$ cat config.mk
export PLATFORM = asap7
export DESIGN_NAME = genius_ctrl
export DESIGN_NICKNAME = d
export VERILOG_FILES = /design/src/rtl/genius_pkg.sv /design/src/rtl/genius_step_counter.sv /design/src/rtl/genius_ctrl.sv
export SDC_FILE = /design/constraint.sdc
export NUM_CORES = 1
export LEC_CHECK = 0
export ABC_CLOCK_PERIOD_IN_PS = 320
export BUFFER_PORTS_ARGS = -buffer_cell BUFx3_ASAP7_75t_R
export CORE_UTILIZATION = 25
export CORNER = TC
export DETAILED_ROUTE_END_ITERATION = 8
export PLACE_DENSITY = 0.49
export SYNTH_ARGS = -nofsm -noshare
export SYNTH_HDL_FRONTEND = slang
export SYNTH_SLANG_ARGS = --single-unit
$ cat constraint.sdc
# times in ps, capacitances in fF
create_clock -name clk_i -period 320 [get_ports clk_i]
set_clock_uncertainty 15 [all_clocks]
set_input_delay 64 -clock clk_i [delete_from_list [all_inputs] [get_ports clk_i]]
set_output_delay 64 -clock clk_i [all_outputs]
set_load 2 [all_outputs]
$ cat src/rtl/genius_pkg.sv
// Shared types and helpers for the Genius (Simon) game sequencer.
package genius_pkg;

   localparam int unsigned COLOR_W   = 2;
   localparam int unsigned DEFAULT_N = 4;

   typedef enum logic [2:0] {
      StIdle,
      StShowOn,
      StShowOff,
      StInput,
      StWin,
      StLose
   } state_e;

   // Colour index to one-hot LED/button pattern.
   function automatic logic [3:0] color_onehot(input logic [COLOR_W-1:0] color);
      logic [3:0] oh;
      oh        = 4'b0000;
      oh[color] = 1'b1;
      return oh;
   endfunction

endpackage

$ cat src/rtl/genius_step_counter.sv
// N-bit step counter with clear/enable and terminal-count compare against a limit.
module genius_step_counter #(
   parameter int unsigned Width = 4
) (
   input  logic             clk_i,
   input  logic             r_i,
   input  logic             clr_i,
   input  logic             en_i,
   input  logic [Width-1:0] limit_i,
   output logic [Width-1:0] count_o,
   output logic             tc_o
);

   logic [Width-1:0] count_q, count_d;

   // Next count: clear has priority over increment.
   always_comb begin
      count_d = count_q;
      if (clr_i) begin
         count_d = '0;
      end else if (en_i) begin
         count_d = count_q + Width'(1);
      end
   end

   // Count register.
   always_ff @(posedge clk_i or posedge r_i) begin
      if (r_i) begin
         count_q <= '0;
      end else begin
         count_q <= count_d;
      end
   end

   assign count_o = count_q;
   assign tc_o    = (count_q == limit_i);

endmodule

$ cat src/rtl/genius_ctrl.sv
// Genius game sequencer: plays back the stored colour sequence, then checks presses.
module genius_ctrl
   import genius_pkg::*;
#(
   parameter int unsigned N          = DEFAULT_N,
   parameter int unsigned SHOW_TICKS = 2,
   parameter int unsigned GAP_TICKS  = 1
) (
   input  logic               clk_i,
   input  logic               r_i,
   input  logic               start_i,
   input  logic               tick_i,
   input  logic [3:0]         btn_i,
   input  logic [COLOR_W-1:0] seq_color_i,
   output logic [N-1:0]       seq_addr_o,
   output logic [3:0]         led_o,
   output logic [N-1:0]       round_o,
   output logic               busy_o,
   output logic               win_o,
   output logic               lose_o
);

   localparam int unsigned MaxTicks = (SHOW_TICKS > GAP_TICKS) ? SHOW_TICKS : GAP_TICKS;
   localparam int unsigned DwellW   = (MaxTicks > 1) ? $clog2(MaxTicks) : 1;
   localparam logic [DwellW-1:0] ShowLast = DwellW'(SHOW_TICKS - 1);
   localparam logic [DwellW-1:0] GapLast  = DwellW'(GAP_TICKS - 1);
   localparam logic [N-1:0]      RoundMax = {N{1'b1}};

   state_e            state_q, state_d;
   logic [N-1:0]      round_q, round_d;
   logic [DwellW-1:0] dwell_q, dwell_d;
   logic [N-1:0]      step;
   logic              step_tc;
   logic              step_clr;
   logic              step_en;
   logic              btn_ok;

   // Step index tracks the current sequence position; tc marks the last step of the round.
   genius_step_counter #(
      .Width (N)
   ) u_step (
      .clk_i   (clk_i),
      .r_i     (r_i),
      .clr_i   (step_clr),
      .en_i    (step_en),
      .limit_i (round_q),
      .count_o (step),
      .tc_o    (step_tc)
   );

   // A multi-bit press never equals a one-hot pattern, so it falls into the mismatch path.
   assign btn_ok = (btn_i == color_onehot(seq_color_i));

   // Next-state logic for state, round, dwell and step control.
   always_comb begin
      state_d  = state_q;
      round_d  = round_q;
      dwell_d  = dwell_q;
      step_clr = 1'b0;
      step_en  = 1'b0;
      unique case (state_q)
         StIdle, StWin, StLose: begin
            // tick_i is not counted here, so a coincident start still gets a full dwell.
            if (start_i) begin
               state_d  = StShowOn;
               round_d  = '0;
               dwell_d  = '0;
               step_clr = 1'b1;
            end
         end
         StShowOn: begin
            if (tick_i) begin
               if (dwell_q == ShowLast) begin
                  dwell_d = '0;
                  state_d = StShowOff;
               end else begin
                  dwell_d = dwell_q + DwellW'(1);
               end
            end
         end
         StShowOff: begin
            if (tick_i) begin
               if (dwell_q == GapLast) begin
                  dwell_d = '0;
                  if (step_tc) begin
                     step_clr = 1'b1;
                     state_d  = StInput;
                  end else begin
                     step_en = 1'b1;
                     state_d = StShowOn;
                  end
               end else begin
                  dwell_d = dwell_q + DwellW'(1);
               end
            end
         end
         StInput: begin
            if (btn_i != 4'b0000) begin
               if (!btn_ok) begin
                  state_d = StLose;
               end else if (!step_tc) begin
                  step_en = 1'b1;
               end else if (round_q == RoundMax) begin
                  state_d = StWin;
               end else begin
                  round_d  = round_q + N'(1);
                  step_clr = 1'b1;
                  dwell_d  = '0;
                  state_d  = StShowOn;
               end
            end
         end
         default: begin
            state_d = StIdle;
         end
      endcase
   end

   // State, round and dwell registers.
   always_ff @(posedge clk_i or posedge r_i) begin
      if (r_i) begin
         state_q <= StIdle;
         round_q <= '0;
         dwell_q <= '0;
      end else begin
         state_q <= state_d;
         round_q <= round_d;
         dwell_q <= dwell_d;
      end
   end

   // Moore outputs decoded from registered state, step and round.
   always_comb begin
      seq_addr_o = '0;
      led_o      = 4'b0000;
      busy_o     = 1'b0;
      win_o      = 1'b0;
      lose_o     = 1'b0;
      round_o    = round_q;
      unique case (state_q)
         StShowOn: begin
            seq_addr_o = step;
            led_o      = color_onehot(seq_color_i);
            busy_o     = 1'b1;
         end
         StShowOff: begin
            busy_o = 1'b1;
         end
         StInput: begin
            seq_addr_o = step;
            busy_o     = 1'b1;
         end
         StWin: begin
            win_o = 1'b1;
         end
         StLose: begin
            lose_o = 1'b1;
         end
         default: begin
            seq_addr_o = '0;
         end
      endcase
   end

endmodule

**After elaboration in Yosys (flattened, before gate mapping)**

Cells that the tools add are included.

- Register bits: 12
- Input port bits: 10
- Logic and storage cells: 90

- Add/sub/neg operators: 3
- Order comparisons: 2
- Equality and inequality tests: 18
- Mux-type cells: 51
- Reductions and logical operators: 12

Operator list:

| kind | count |
|---|---|
| $mux W4 | 9 |
| $mux W3 | 9 |
| $mux W1 | 26 |
| $ne A2 B2 Y1 const B | 9 |
| $pmux W3 S4 | 1 |
| $add A4 B1 Y4 const B | 2 |
| $eq A4 B4 Y1 | 2 |
| $pmux W4 S2 | 1 |
| $reduce_and A8 Y1 | 1 |
| $reduce_bool A4 Y1 | 2 |
| $reduce_and A7 Y1 | 1 |
| $eq A3 B2 Y1 const B | 2 |
| $eq A3 B3 Y1 const B | 2 |
| $reduce_and A6 Y1 | 1 |
| $reduce_or A3 Y1 | 2 |
| $eq A4 B4 Y1 const B | 1 |
| $pmux W1 S4 | 1 |
| $reduce_bool A2 Y1 | 2 |
| $eq A3 B1 Y1 const B | 1 |
| $logic_not A3 Y1 | 1 |
| $lt A2 B3 Y1 const B | 1 |
| $ne A3 B3 Y1 const B | 1 |
| $pmux W1 S3 | 1 |
| $demux W1 S2 | 1 |
| other kinds (6) | 6 |

**Depth between registers and ports, before layout**

Gate-level depths: netlist (run 1).

- Word-level depth: 10
- Gate-level depth with buffers: 7
- Gate-level depth less buffers: 6

**Cells and area by module**

A second synthesis (run 1) with hierarchy kept.

- Cells, all modules: 140
- Area, all modules: 16.475 um^2

By module, submodules not included:

| module | times used | cells each | area an instance (um^2) | sequential area each (um^2) |
|---|---|---|---|---|
| genius_ctrl | 1 | 111 | 12.276 | 3.033 |
| genius_step_counter | 1 | 29 | 4.199 | 1.516 |

**Worst setup path before layout (run 1)**

Ideal clock, no wire load.

- Path kind: reg-to-reg
- Start: register round_q[0], in the netlist round_o[0]
- End: register round_q[1], in the netlist round_o[1]
- Setup time: 18.9 ps
- Data arrival time: 259.4 ps
- Required time: 286.1 ps
- Slack: 26.7 ps
- Cell stages (with the launch flop): 8
- Buffers on the path: 1
- Clock period less this slack: 293.3 ps
- Path through: DFFASRHQNx1 > XNOR2x1 > AND4x1 > BUFx6f > NAND2x1 > AO32x2 > NOR2x1 > AO22x2

- Longest elaborated chain between the ends: 6

Ends and longest elaborated chain:

| what | line | source |
|---|---|---|
| from (decl) | genius_ctrl.sv:30 | `logic [N-1:0] round_q, round_d;` |
| from (signal assigned) | genius_ctrl.sv:127 | `round_q <= round_d;` |
| $add A4 B1 Y4 | genius_ctrl.sv:106 | `round_d = round_q + N'(1);` |
| $mux W4 | genius_ctrl.sv:103 | `end else if (round_q == RoundMax) begin` |
| $mux W4 | genius_ctrl.sv:101 | `end else if (!step_tc) begin` |
| $mux W4 | genius_ctrl.sv:99 | `if (!btn_ok) begin` |
| $mux W4 | genius_ctrl.sv:98 | `if (btn_i != 4'b0000) begin` |
| $pmux W4 S2 | genius_ctrl.sv:61 | `unique case (state_q)` |

Several ways; a longest one is shown, not always the timed one. The select of a mux whose other input is x is not followed.
A chain may end at the register's enable or synchronous reset.

**Worst setup path in the final report (run 1)**

- Start: register state_q[0]
- End: output led_o[0]

- Longest elaborated chain between the ends: 2

Ends and longest elaborated chain:

| what | line | source |
|---|---|---|
| from (decl) | genius_ctrl.sv:29 | `state_e state_q, state_d;` |
| from (signal assigned) | genius_ctrl.sv:122 | `state_q <= StIdle;` |
| from (signal assigned) | genius_ctrl.sv:126 | `state_q <= state_d;` |
| $eq A3 B1 Y1 | genius_ctrl.sv:140 | `unique case (state_q)` |
| $mux W4 | genius_ctrl.sv:140 |  |
| to (decl) | genius_ctrl.sv:16 | `output logic [3:0] led_o,` |

Every way passes these cells.

==> results of run 1 <==
-- per-stage QoR --
step                      hold slack (ps)  instance area (sq um)  setup slack (ps)  TNS, ps  power [mW]
after CTS                            26.2                   21.8              2.95        0       0.331
after detailed placement             74.2                   21.4            -0.293   -0.293       0.296
after floorplan                      52.6                   17.0              26.7        0       0.257
after global routing                 26.6                   22.0             0.190        0       0.347
after global placement               74.3                   21.4              4.63        0       0.294
final                                24.6                   22.0              8.62        0       0.334
-- cells in the mapped netlist (all sizes together) (3+ instances only) --
| master | n |
|---|---|
| BUF | 5 |
| OR3 | 16 |
| AO21 | 12 |
| NAND2 | 4 |
| INV | 22 |
| AND4 | 3 |
| AND2 | 6 |
| DFFASRHQN | 12 |
| XNOR2 | 4 |
| OA21 | 9 |
| OAI21 | 4 |
| OA211 | 3 |
| NOR2 | 4 |
| AND3 | 19 |
-- state kept, by name, summed over array words and instances, names as in the netlist --
signal,cells
round_o,4
state_q,3
dwell_q,1
u_step.count_o,4
-- per-layer routing --
metal / global-route usage, % / part of all wire (%) / vias up
M3: 9.72 / 51 / 83
M7: 0 / 0 / -
M6: 0 / 0 / 0
M4: 1.34 / 8.2 / 10
M5: 1.61 / 2.1 / 0
M1: - / - / 582
M2: 10.5 / 38 / 800
-- what timing repair did --
item	CTS	global route
endpoints found under the setup margin	4	5
gates resized for setup	1	1
setup buffers	0	2
-- cell families after synthesis --
kind of cell	synth area share [%]
AOI/OAI and AO/OA	24.6
xor gates and xnor gates	4.14
buffers and inverters	8.99
and+or+nand+nor	34.5
DFF	27.5
other	0.264
-- worst reg2reg max path: stages, from the launching register on --
cell and delay [ps]:
DFFASRHQNx1 80, XNOR2x2 38, AND4x2 53, NAND2x1 18
AO32x2 46, NOR2x1 20, AO22x2 26
-- final cells by class --
class	instances	area, sq um
flip-flops and latches	12	4.55
well taps	58	1.69
repair buffers	38	3.38
clock buffers	4	0.394
inverters	22	0.977
fillers	329	41.4
multi-input cells	101	10.5
tie cells	12	0.525
-- worst paths after layout --
path                                           to  slack (ps)
worst max-delay path                     led_o[0]           9
worst min-delay path                   state_q[0]          25
worst max register to register         round_o[1]          10
worst min register to register            dwell_q          77
max in group asynchronous       u_step.count_o[1]         242
min in group clk_i                     state_q[2]          52
-- where the power goes --
group / leakage, nW / total [mW] / switching (mW) / internal (mW)
registers: 1.82 / 0.0625 / 0.0132 / 0.0493
logic: 16.8 / 0.237 / 0.121 / 0.116
clock network: 0.443 / 0.0343 / 0.0143 / 0.0200
==> metrics.md, run 1 <==
| Metric | Value |
|---|---|
| Outcome | finished clean |
| Synth Register Bits | 12 |
| Post-synthesis sequential area ratio | between 20% and 30% |
| Tmin final | slightly above 300 ps |
| CTS tree | done |
| H-tree depth | 1 |
| Global-route wire length before repair | around 630 um |
| Mean area per synthesized cell | approximately 0.12 sq um |
| Yosys cell types | 36 |
| Area leader, netlist | DFFASRHQNx1 |
| Hold Buf Count CTS | 0 |
| Detail Route Antenna Nets | 0 |
| Worst endpoint required time | roughly 240 ps |
| Vias in the first global route | 1392 |
| Worst Setup SP | state_q[0] |
| Drt first-iter violations | between 40 and 50 |
| DRT Pass-1 Iters | 4 |
| Worst skew pair latency | 41 ps |
| Endpoints failing hold | 0 |
| Drc violations | 0 |
| Total gr overflow | 0 |
| Worst R2R Start | round_o[1] |
| Routed wire length | roughly 380 um |
| Wirelength per Cell | about 1.5 um |
| Total GRT Usage | 4.79% |
| M2 Wirelength | 144 um |
| Gate Count Post-Synth | around 140 |
| Vias/cell | ~6 |
| Final std cells w/o fill | ~250 |
| WL M4 | just over 30 um |
| Fraction of layout cells with a size suffix above 1 | 38.1% |
| Die area | approximately 100 sq um |
| Largest stage delay, worst path | approximately 77 ps |
| Pin slew with the least headroom to its limit | around 97 ps |
| Core Util, Final | 34.7% |
| Pins Over Slew Limit | 0 |
| Power Dens Cells | between 15000 and 20000 mW/mm^2 |
| Die Height | a little over 10 um |
| MaxCap Viol Count | 0 |
| Mapped cell area | 16.5 sq um |
| Clk sinks | 12 |
| Slowest-stage cell, CP | DFFASRHQNx1 |
| Synth top area cells | DFFASRHQNx1 (27%), AND3x1 (10%), OR3x1 (8.5%) |
| RSZ-0062 raised after global routing | false |
| Top FF cell, synth | DFFASRHQNx1 |
| Static leakage | between 15 and 20 nW |
| Layout area overhead | 33.0% |
| # setup viols final | 0 |
| Max-slew headroom | between 60% and 70% |
| GP Congestion | between 0.5 and 0.6 |
| Clock Root Buffer | BUFx2 |
| Clk buf depth | 2 |
| Worst-path maximum fanout | 7 |
| Crit path DAT | between 200 and 250 ps |
| M3 wire len | between 150 and 200 um |
| Largest net degree at the start of global routing | 14 |
| Final HPWL DP | between 300 and 400 um |
| I/O pin cnt | 25 |
| Worst-case reg-to-reg path depth | 6 |
| Final nets | 200 |
| CP endpoint kind | primary output |
| WP depth | 4 |
| Yosys warning count | 1 |
| WS Path Type | register to primary output |
| Commonest non-fill, non-tap cell in the layout | BUFx3 |
| Hold Crit Class | input pin to async pin |
| PortBufs | 24 |
| Post-synth top area share | ~27% |
| Core area | 63.4 sq um |
| Antenna diodes | 0 |
| Placed insts | 241 |
| Worst VDD drop | roughly 2.7 mV |
| Total number of vias | 1475 |
| Num rows | 29 |
| CTS Buf Count | 3 |
| Clk slew on worst S/H paths | 23 ps |
| Async set-reset flop share out of synthesis | 100% |
| Family with the most delay on the worst path | flip-flops |
| Initial Utilization | 26.1% |
| Commonest cells after routing, fill and taps aside | BUFx3 (37), INVx1 (21), AND3x1 (18) |
| Worst Path Buf+Inv | 2 |
| Die Span X | just over 10 um |
| Crit-path cells | INVx2, AND3x2, AND3x1, BUFx3 |
| Startpoint types | register |
| Final period util | ~97% |
| Max Freq | ~3200 MHz |
Note: power is estimated with default switching activity, not from simulation.
==> inputs of run 2 (changes only) <==
- CTS_BUF_LIST: default -> BUFx4_ASAP7_75t_R BUFx8_ASAP7_75t_R
==> metrics.md, run 2 (same netlist as run 1, synthesis figures left out) <==
| Metric | Value |
|---|---|
| M3 wire len | 198 um (was 194 um) |
| WL M4 | 29 um (was 31 um) |
| Clk buf depth | 2 (unchanged) |
| Worst endpoint required time | 241 ps (about the same) |
| Power Dens Cells | 15500 mW/mm^2 (was 15200 mW/mm^2) |
| Pins Over Slew Limit | 0 (unchanged) |
| Fin Setup TNS | 0 ps (unchanged) |
| Total GRT Usage | 4.77% (was 4.79%) |
| Total gr overflow | 0 (unchanged) |
| Largest stage delay, worst path | 73 ps (was 77 ps) |
| Reg-to-reg endpoint | round_o[1] (unchanged) |
| Num rows | 29 (unchanged) |
| Max Freq | 3190 MHz (was 3210 MHz) |
| Endpoints failing hold | 0 (unchanged) |
| Largest net degree at the start of global routing | 14 (unchanged) |
| Hold Buf Count CTS | 0 (unchanged) |
| Final nets | 200 (unchanged) |
| Startpoint types | register (unchanged) |
| Drc violations | 0 (unchanged) |
| Hold Crit Class | input pin to async pin (unchanged) |
| CP endpoint kind | primary output (unchanged) |
| Worst Path Buf+Inv | 2 (unchanged) |
| CTS Buf Count | 3 (unchanged) |
| GP Congestion | 0.534 (unchanged) |
| Clk slew on worst S/H paths | 16 ps (was 23 ps) |
| Highest metal used | M5 (unchanged) |
| Final HPWL DP | 325 um (unchanged) |
| Initial Utilization | 26.1% (unchanged) |
| Worst-case reg-to-reg path depth | 6 (unchanged) |
| I/O pin cnt | 25 (unchanged) |
| Total number of vias | 1456 (was 1475) |
| PortBufs | 24 (unchanged) |
| Tmin final | 314 ps (was 311 ps) |
| Clock Root Buffer | BUFx4 (was BUFx2) |
| Clk sinks | 12 (unchanged) |
| Worst VDD drop | 2.77 mV (was 2.73 mV) |
| Vias in the first global route | 1389 (was 1392) |
| Crit-path cells | INVx2, AND3x2, AND3x1, BUFx3 (unchanged) |
| Routed wire length | 382 um (was 378 um) |
| Wirelength per Cell | 1.55 um (was 1.53 um) |
| RSZ-0062 raised after global routing | false (unchanged) |
| Commonest non-fill, non-tap cell in the layout | BUFx3 (unchanged) |
| Worst skew pair latency | 48 ps (was 41 ps) |
| M2 Wirelength | 147 um (was 144 um) |
| Family with the most delay on the worst path | flip-flops (unchanged) |
| Outcome | finished clean (unchanged) |
| Crit path DAT | 235 ps (was 232 ps) |
| # setup viols final | 0 (unchanged) |
| Vias/cell | 5.89 (was 5.97) |
| DRT Pass-1 Iters | 2 (was 4) |
| Antenna diodes | 0 (unchanged) |
| Worst R2R Start | round_o[1] (unchanged) |
| Pin slew with the least headroom to its limit | 97.3 ps (was 97.4 ps) |
| CTS tree | done (unchanged) |
| FF-to-FF setup slack | 10 ps (about the same) |
| Layout fillers | 329 (unchanged) |
| Worst-path maximum fanout | 7 (unchanged) |
| Global-route wire length before repair | 633 um (was 634 um) |
| H-tree depth | 1 (unchanged) |
| Die area | 103 sq um (unchanged) |
| Core area | 63.4 sq um (unchanged) |
| Max-slew headroom | 69.6% (about the same) |
| Slowest-stage cell, CP | DFFASRHQNx1 (unchanged) |
| Core Util, Final | 34.9% (was 34.7%) |
| MaxCap Viol Count | 0 (unchanged) |
| Die Span X | 10.1 um (unchanged) |
| Fraction of layout cells with a size suffix above 1 | 38.1% (unchanged) |
| Detail Route Antenna Nets | 0 (unchanged) |
| Die Height | 10.1 um (unchanged) |
| Drt first-iter violations | 40 (was 45) |
| Static leakage | 19.1 nW (was 19.0 nW) |
| Commonest cells after routing, fill and taps aside | BUFx3 (37), INVx1 (21), AND3x1 (18) (unchanged) |
| Layout area overhead | 33.6% (was 33.0%) |
| Final period util | 98.0% (was 97.3%) |
| WS Path Type | register to primary output (unchanged) |
## run 2: power breakdown
group	total (mW)	switching (mW)	internal [mW]
clock network	0.0415	0.0142	0.0272
registers	0.0628	0.0133	0.0495
logic	0.238	0.122	0.117
total	0.343	0.149	0.194
## run 2: layout make-up
cell class | count | area, sq um | area share (%)
Multi-Input combinational cell | 101 | 10.5 | 47.5
Sequential cell | 12 | 4.55 | 20.6
Timing Repair Buffer | 38 | 3.38 | 15.3
Tap cell | 58 | 1.69 | 7.65
Inverter | 22 | 0.977 | 4.42
Tie cell | 12 | 0.525 | 2.37
Clock buffer | 4 | 0.481 | 2.18
## run 2: how the worst max path moves through the flow
stage                       to  startpoint  slack [ps]  cells past startpoint
finish                led_o[0]  state_q[0]           6                      4
global route          led_o[0]  state_q[0]         0.4                      4
CTS                   led_o[0]  state_q[2]           2                      4
detailed placement  round_o[1]  round_o[1]        -0.3                      6
global placement    round_o[1]  round_o[1]           5                      6
floorplan           round_o[1]  round_o[0]          27                      7
## run 2: metrics by stage
step	area (sq um)	power (mW)	setup WS, ps	hold slack (ps)	std cells
after floorplan	17.0	0.257	26.7	52.6	152
after global placement	21.4	0.294	4.63	74.3	241
after detailed placement	21.4	0.296	-0.293	74.2	241
after CTS	21.9	0.339	1.95	21.1	245
after global routing	22.1	0.356	0.443	22.3	247
final	22.1	0.343	6.42	19.3	247
## run 2: what timing repair did
| action | in CTS | in global routing |
|---|---|---|
| setup endpoints to repair | 5 | 4 |
| hold endpoints to repair | 0 | 0 |
| gates resized for setup | 2 | 0 |
| setup buffers | 0 | 2 |
| gates cloned | 0 | 0 |
## run 2: worst reg2reg max path, stage by stage (launching register included)
cell         delay (ps)
DFFASRHQNx1          78
XNOR2x2              38
AND4x2               54
NAND2x1              17
AO32x2               46
NOR2x1               20
AO22x2               26
## run 2: metal layers
layer	track usage [%]	up-vias
M1	-	580
M2	10.6	804
M3	9.69	63
M4	1.34	9
M5	1.48	0
M6	0	0
M7	0	-
==> inputs of run 3 (changes only) <==
- PLACE_DENSITY: 0.49 -> default
==> metrics.md, run 3 (same netlist as run 1, synthesis figures left out) <==
| Metric | Value |
|---|---|
| Clk sinks | 12 (unchanged) |
| Slowest-stage cell, CP | DFFASRHQNx1 (unchanged) |
| # Post-CTS Setup Buffers | 0 (unchanged) |
| Fin Setup TNS | 0 ps (unchanged) |
| Clk buf depth | 2 (unchanged) |
| Die Span X | 10.1 um (unchanged) |
| Final period util | 96.4% (was 98.0%) |
| I/O pin cnt | 25 (unchanged) |
| Layout area overhead | 35.2% (was 33.6%) |
| Final Cell Area | 22.4 sq um (was 22.1 sq um) |
| GP Congestion | 0.504 (was 0.534) |
| RSZ-0062 raised after global routing | false (unchanged) |
| Core area | 63.4 sq um (unchanged) |
| Total gr overflow | 0 (unchanged) |
| Num rows | 29 (unchanged) |
| Global-route wire length before repair | 621 um (was 633 um) |
| Static leakage | 19.8 nW (was 19.1 nW) |
| Commonest cells after routing, fill and taps aside | BUFx3 (37), INVx1 (21), AND3x1 (19) (was BUFx3 (37), INVx1 (21), AND3x1 (18)) |
| Worst Setup SP | state_q[1] (was state_q[0]) |
| Hold Crit Class | input pin to async pin (unchanged) |
| Total GRT Usage | 4.75% (was 4.77%) |
| Critical Path Most Common Cell | AND3x1 |
| Commonest non-fill, non-tap cell in the layout | BUFx3 (unchanged) |
| Final HPWL DP | 310 um (was 325 um) |
| Largest net degree at the start of global routing | 14 (unchanged) |
| Worst endpoint required time | 241 ps (about the same) |
| Reg-to-reg endpoint | state_q[1] (was round_o[1]) |
| Worst-case reg-to-reg path depth | 7 (was 6) |
| Tmin final | 308 ps (was 314 ps) |
| WS Path Type | register to primary output (unchanged) |
| Layout fillers | 329 (unchanged) |
| Vias in the first global route | 1378 (was 1389) |
| H-tree depth | 1 (unchanged) |
| Largest stage delay, worst path | 65 ps (was 73 ps) |
| Hold_ws | 20.3 ps (was 19.3 ps) |
| Die Height | 10.1 um (unchanged) |
| CTS Buf Count | 3 (unchanged) |
| Worst R2R Start | state_q[1] (was round_o[1]) |
| PortBufs | 24 (unchanged) |
| Endpoints failing hold | 0 (unchanged) |
| Final nets | 202 (was 200) |
| # setup viols final | 0 (unchanged) |
| Power Dens Cells | 16000 mW/mm^2 (was 15500 mW/mm^2) |
| Crit-path cells | BUFx6f, AND3x1, AND3x1, BUFx3 (was INVx2, AND3x2, AND3x1, BUFx3) |
| Clk slew on worst S/H paths | 16 ps (about the same) |
| Worst setup endpoint | led_o[2] (was led_o[0]) |
| Initial Utilization | 26.1% (unchanged) |
| Worst skew pair latency | 48 ps (about the same) |
| Drt first-iter violations | 26 (was 40) |
| Vias/cell | 5.73 (was 5.89) |
| CP endpoint kind | primary output (unchanged) |
| Worst-path maximum fanout | 13 (was 7) |
| Max-slew headroom | 68.3% (was 69.6%) |
| Die area | 103 sq um (unchanged) |
| Pin slew with the least headroom to its limit | 102 ps (was 97.3 ps) |
| Startpoint types | register (unchanged) |
| Drc violations | 0 (unchanged) |
| Worst VDD drop | 3.47 mV (was 2.77 mV) |
| CTS tree | done (unchanged) |
| Wirelength per Cell | 1.52 um (was 1.55 um) |
| MaxCap Viol Count | 0 (unchanged) |
| Outcome | finished clean (unchanged) |
| Crit path DAT | 229 ps (was 235 ps) |
| CTS resizes | 0 (was 2) |
| Hold Buf Count CTS | 0 (unchanged) |
| Detail Route Antenna Nets | 0 (unchanged) |
| Max Freq | 3240 MHz (was 3190 MHz) |
| DP Area | 21.9 sq um (was 21.4 sq um) |
| DRT Pass-1 Iters | 3 (was 2) |
| Routed wire length | 378 um (was 382 um) |
| Antenna diodes | 0 (unchanged) |
| Clock Root Buffer | BUFx4 (unchanged) |
| Fraction of layout cells with a size suffix above 1 | 37.7% (was 38.1%) |
| Total number of vias | 1428 (was 1456) |
| FF-to-FF setup slack | 19 ps (was 10 ps) |
| Pins Over Slew Limit | 0 (unchanged) |
## run 3: critical path: cells and delay by family, from the launching register on
| family | cells | cell delay [ps] |
|---|---|---|
| and+or+nand+nor | 2 | 67 |
| buffers and inverters | 2 | 47 |
| DFF | 1 | 65 |
## run 3: worst min path at each step
stage          start    endpoint  slack [ps]  cells past startpoint
5_1_grt          r_i  round_o[2]          22                      2
4_1_cts          r_i  state_q[2]          21                      2
2_1_floorplan    r_i     dwell_q          53                      1
3_3_place_gp     r_i  round_o[2]          75                      2
6_report         r_i  state_q[2]          20                      2
3_5_place_dp     r_i  round_o[2]          75                      2
## run 3: metrics by stage
| stage | instances | util, % | worst slack (ps) | total power [mW] |
|---|---|---|---|---|
| after global placement | 245 | 34.5 | 23.7 | 0.318 |
| after CTS | 249 | 35.3 | 10.5 | 0.360 |
| after detailed placement | 245 | 34.5 | 20.7 | 0.318 |
| after floorplan | 152 | - | 26.7 | 0.257 |
| after global routing | 249 | 35.3 | 4.91 | 0.372 |
| final | 249 | 35.3 | 11.6 | 0.359 |
## run 3: area by class of cell
type                            instances  area, sq um  share of cell area (%)
Multi-Input combinational cell        101         10.5                    46.8
Sequential cell                        12         4.55                    20.3
Timing Repair Buffer                   40         3.67                    16.4
Tap cell                               58         1.69                    7.56
Inverter                               22        0.977                    4.37
Tie cell                               12        0.525                    2.35
Clock buffer                            4        0.481                    2.15
## run 3: power breakdown
group	internal (mW)	leakage, nW	switching (mW)	total [mW]
combinational	0.129	17.3	0.128	0.257
sequential	0.0495	1.82	0.0104	0.0599
clock	0.0272	0.597	0.0147	0.0419
## run 3: metal layers
layer / routed length (um) / GRT usage (%) / up-vias / part of all wire, %
M1: - / - / 585 / -
M2: 142 / 10.4 / 760 / 38
M3: 188 / 9.29 / 65 / 50
M4: 29 / 1.70 / 18 / 7.7
M5: 16 / 1.69 / 0 / 4.2
M6: 0 / 0 / 0 / 0
M7: 0 / 0 / - / 0
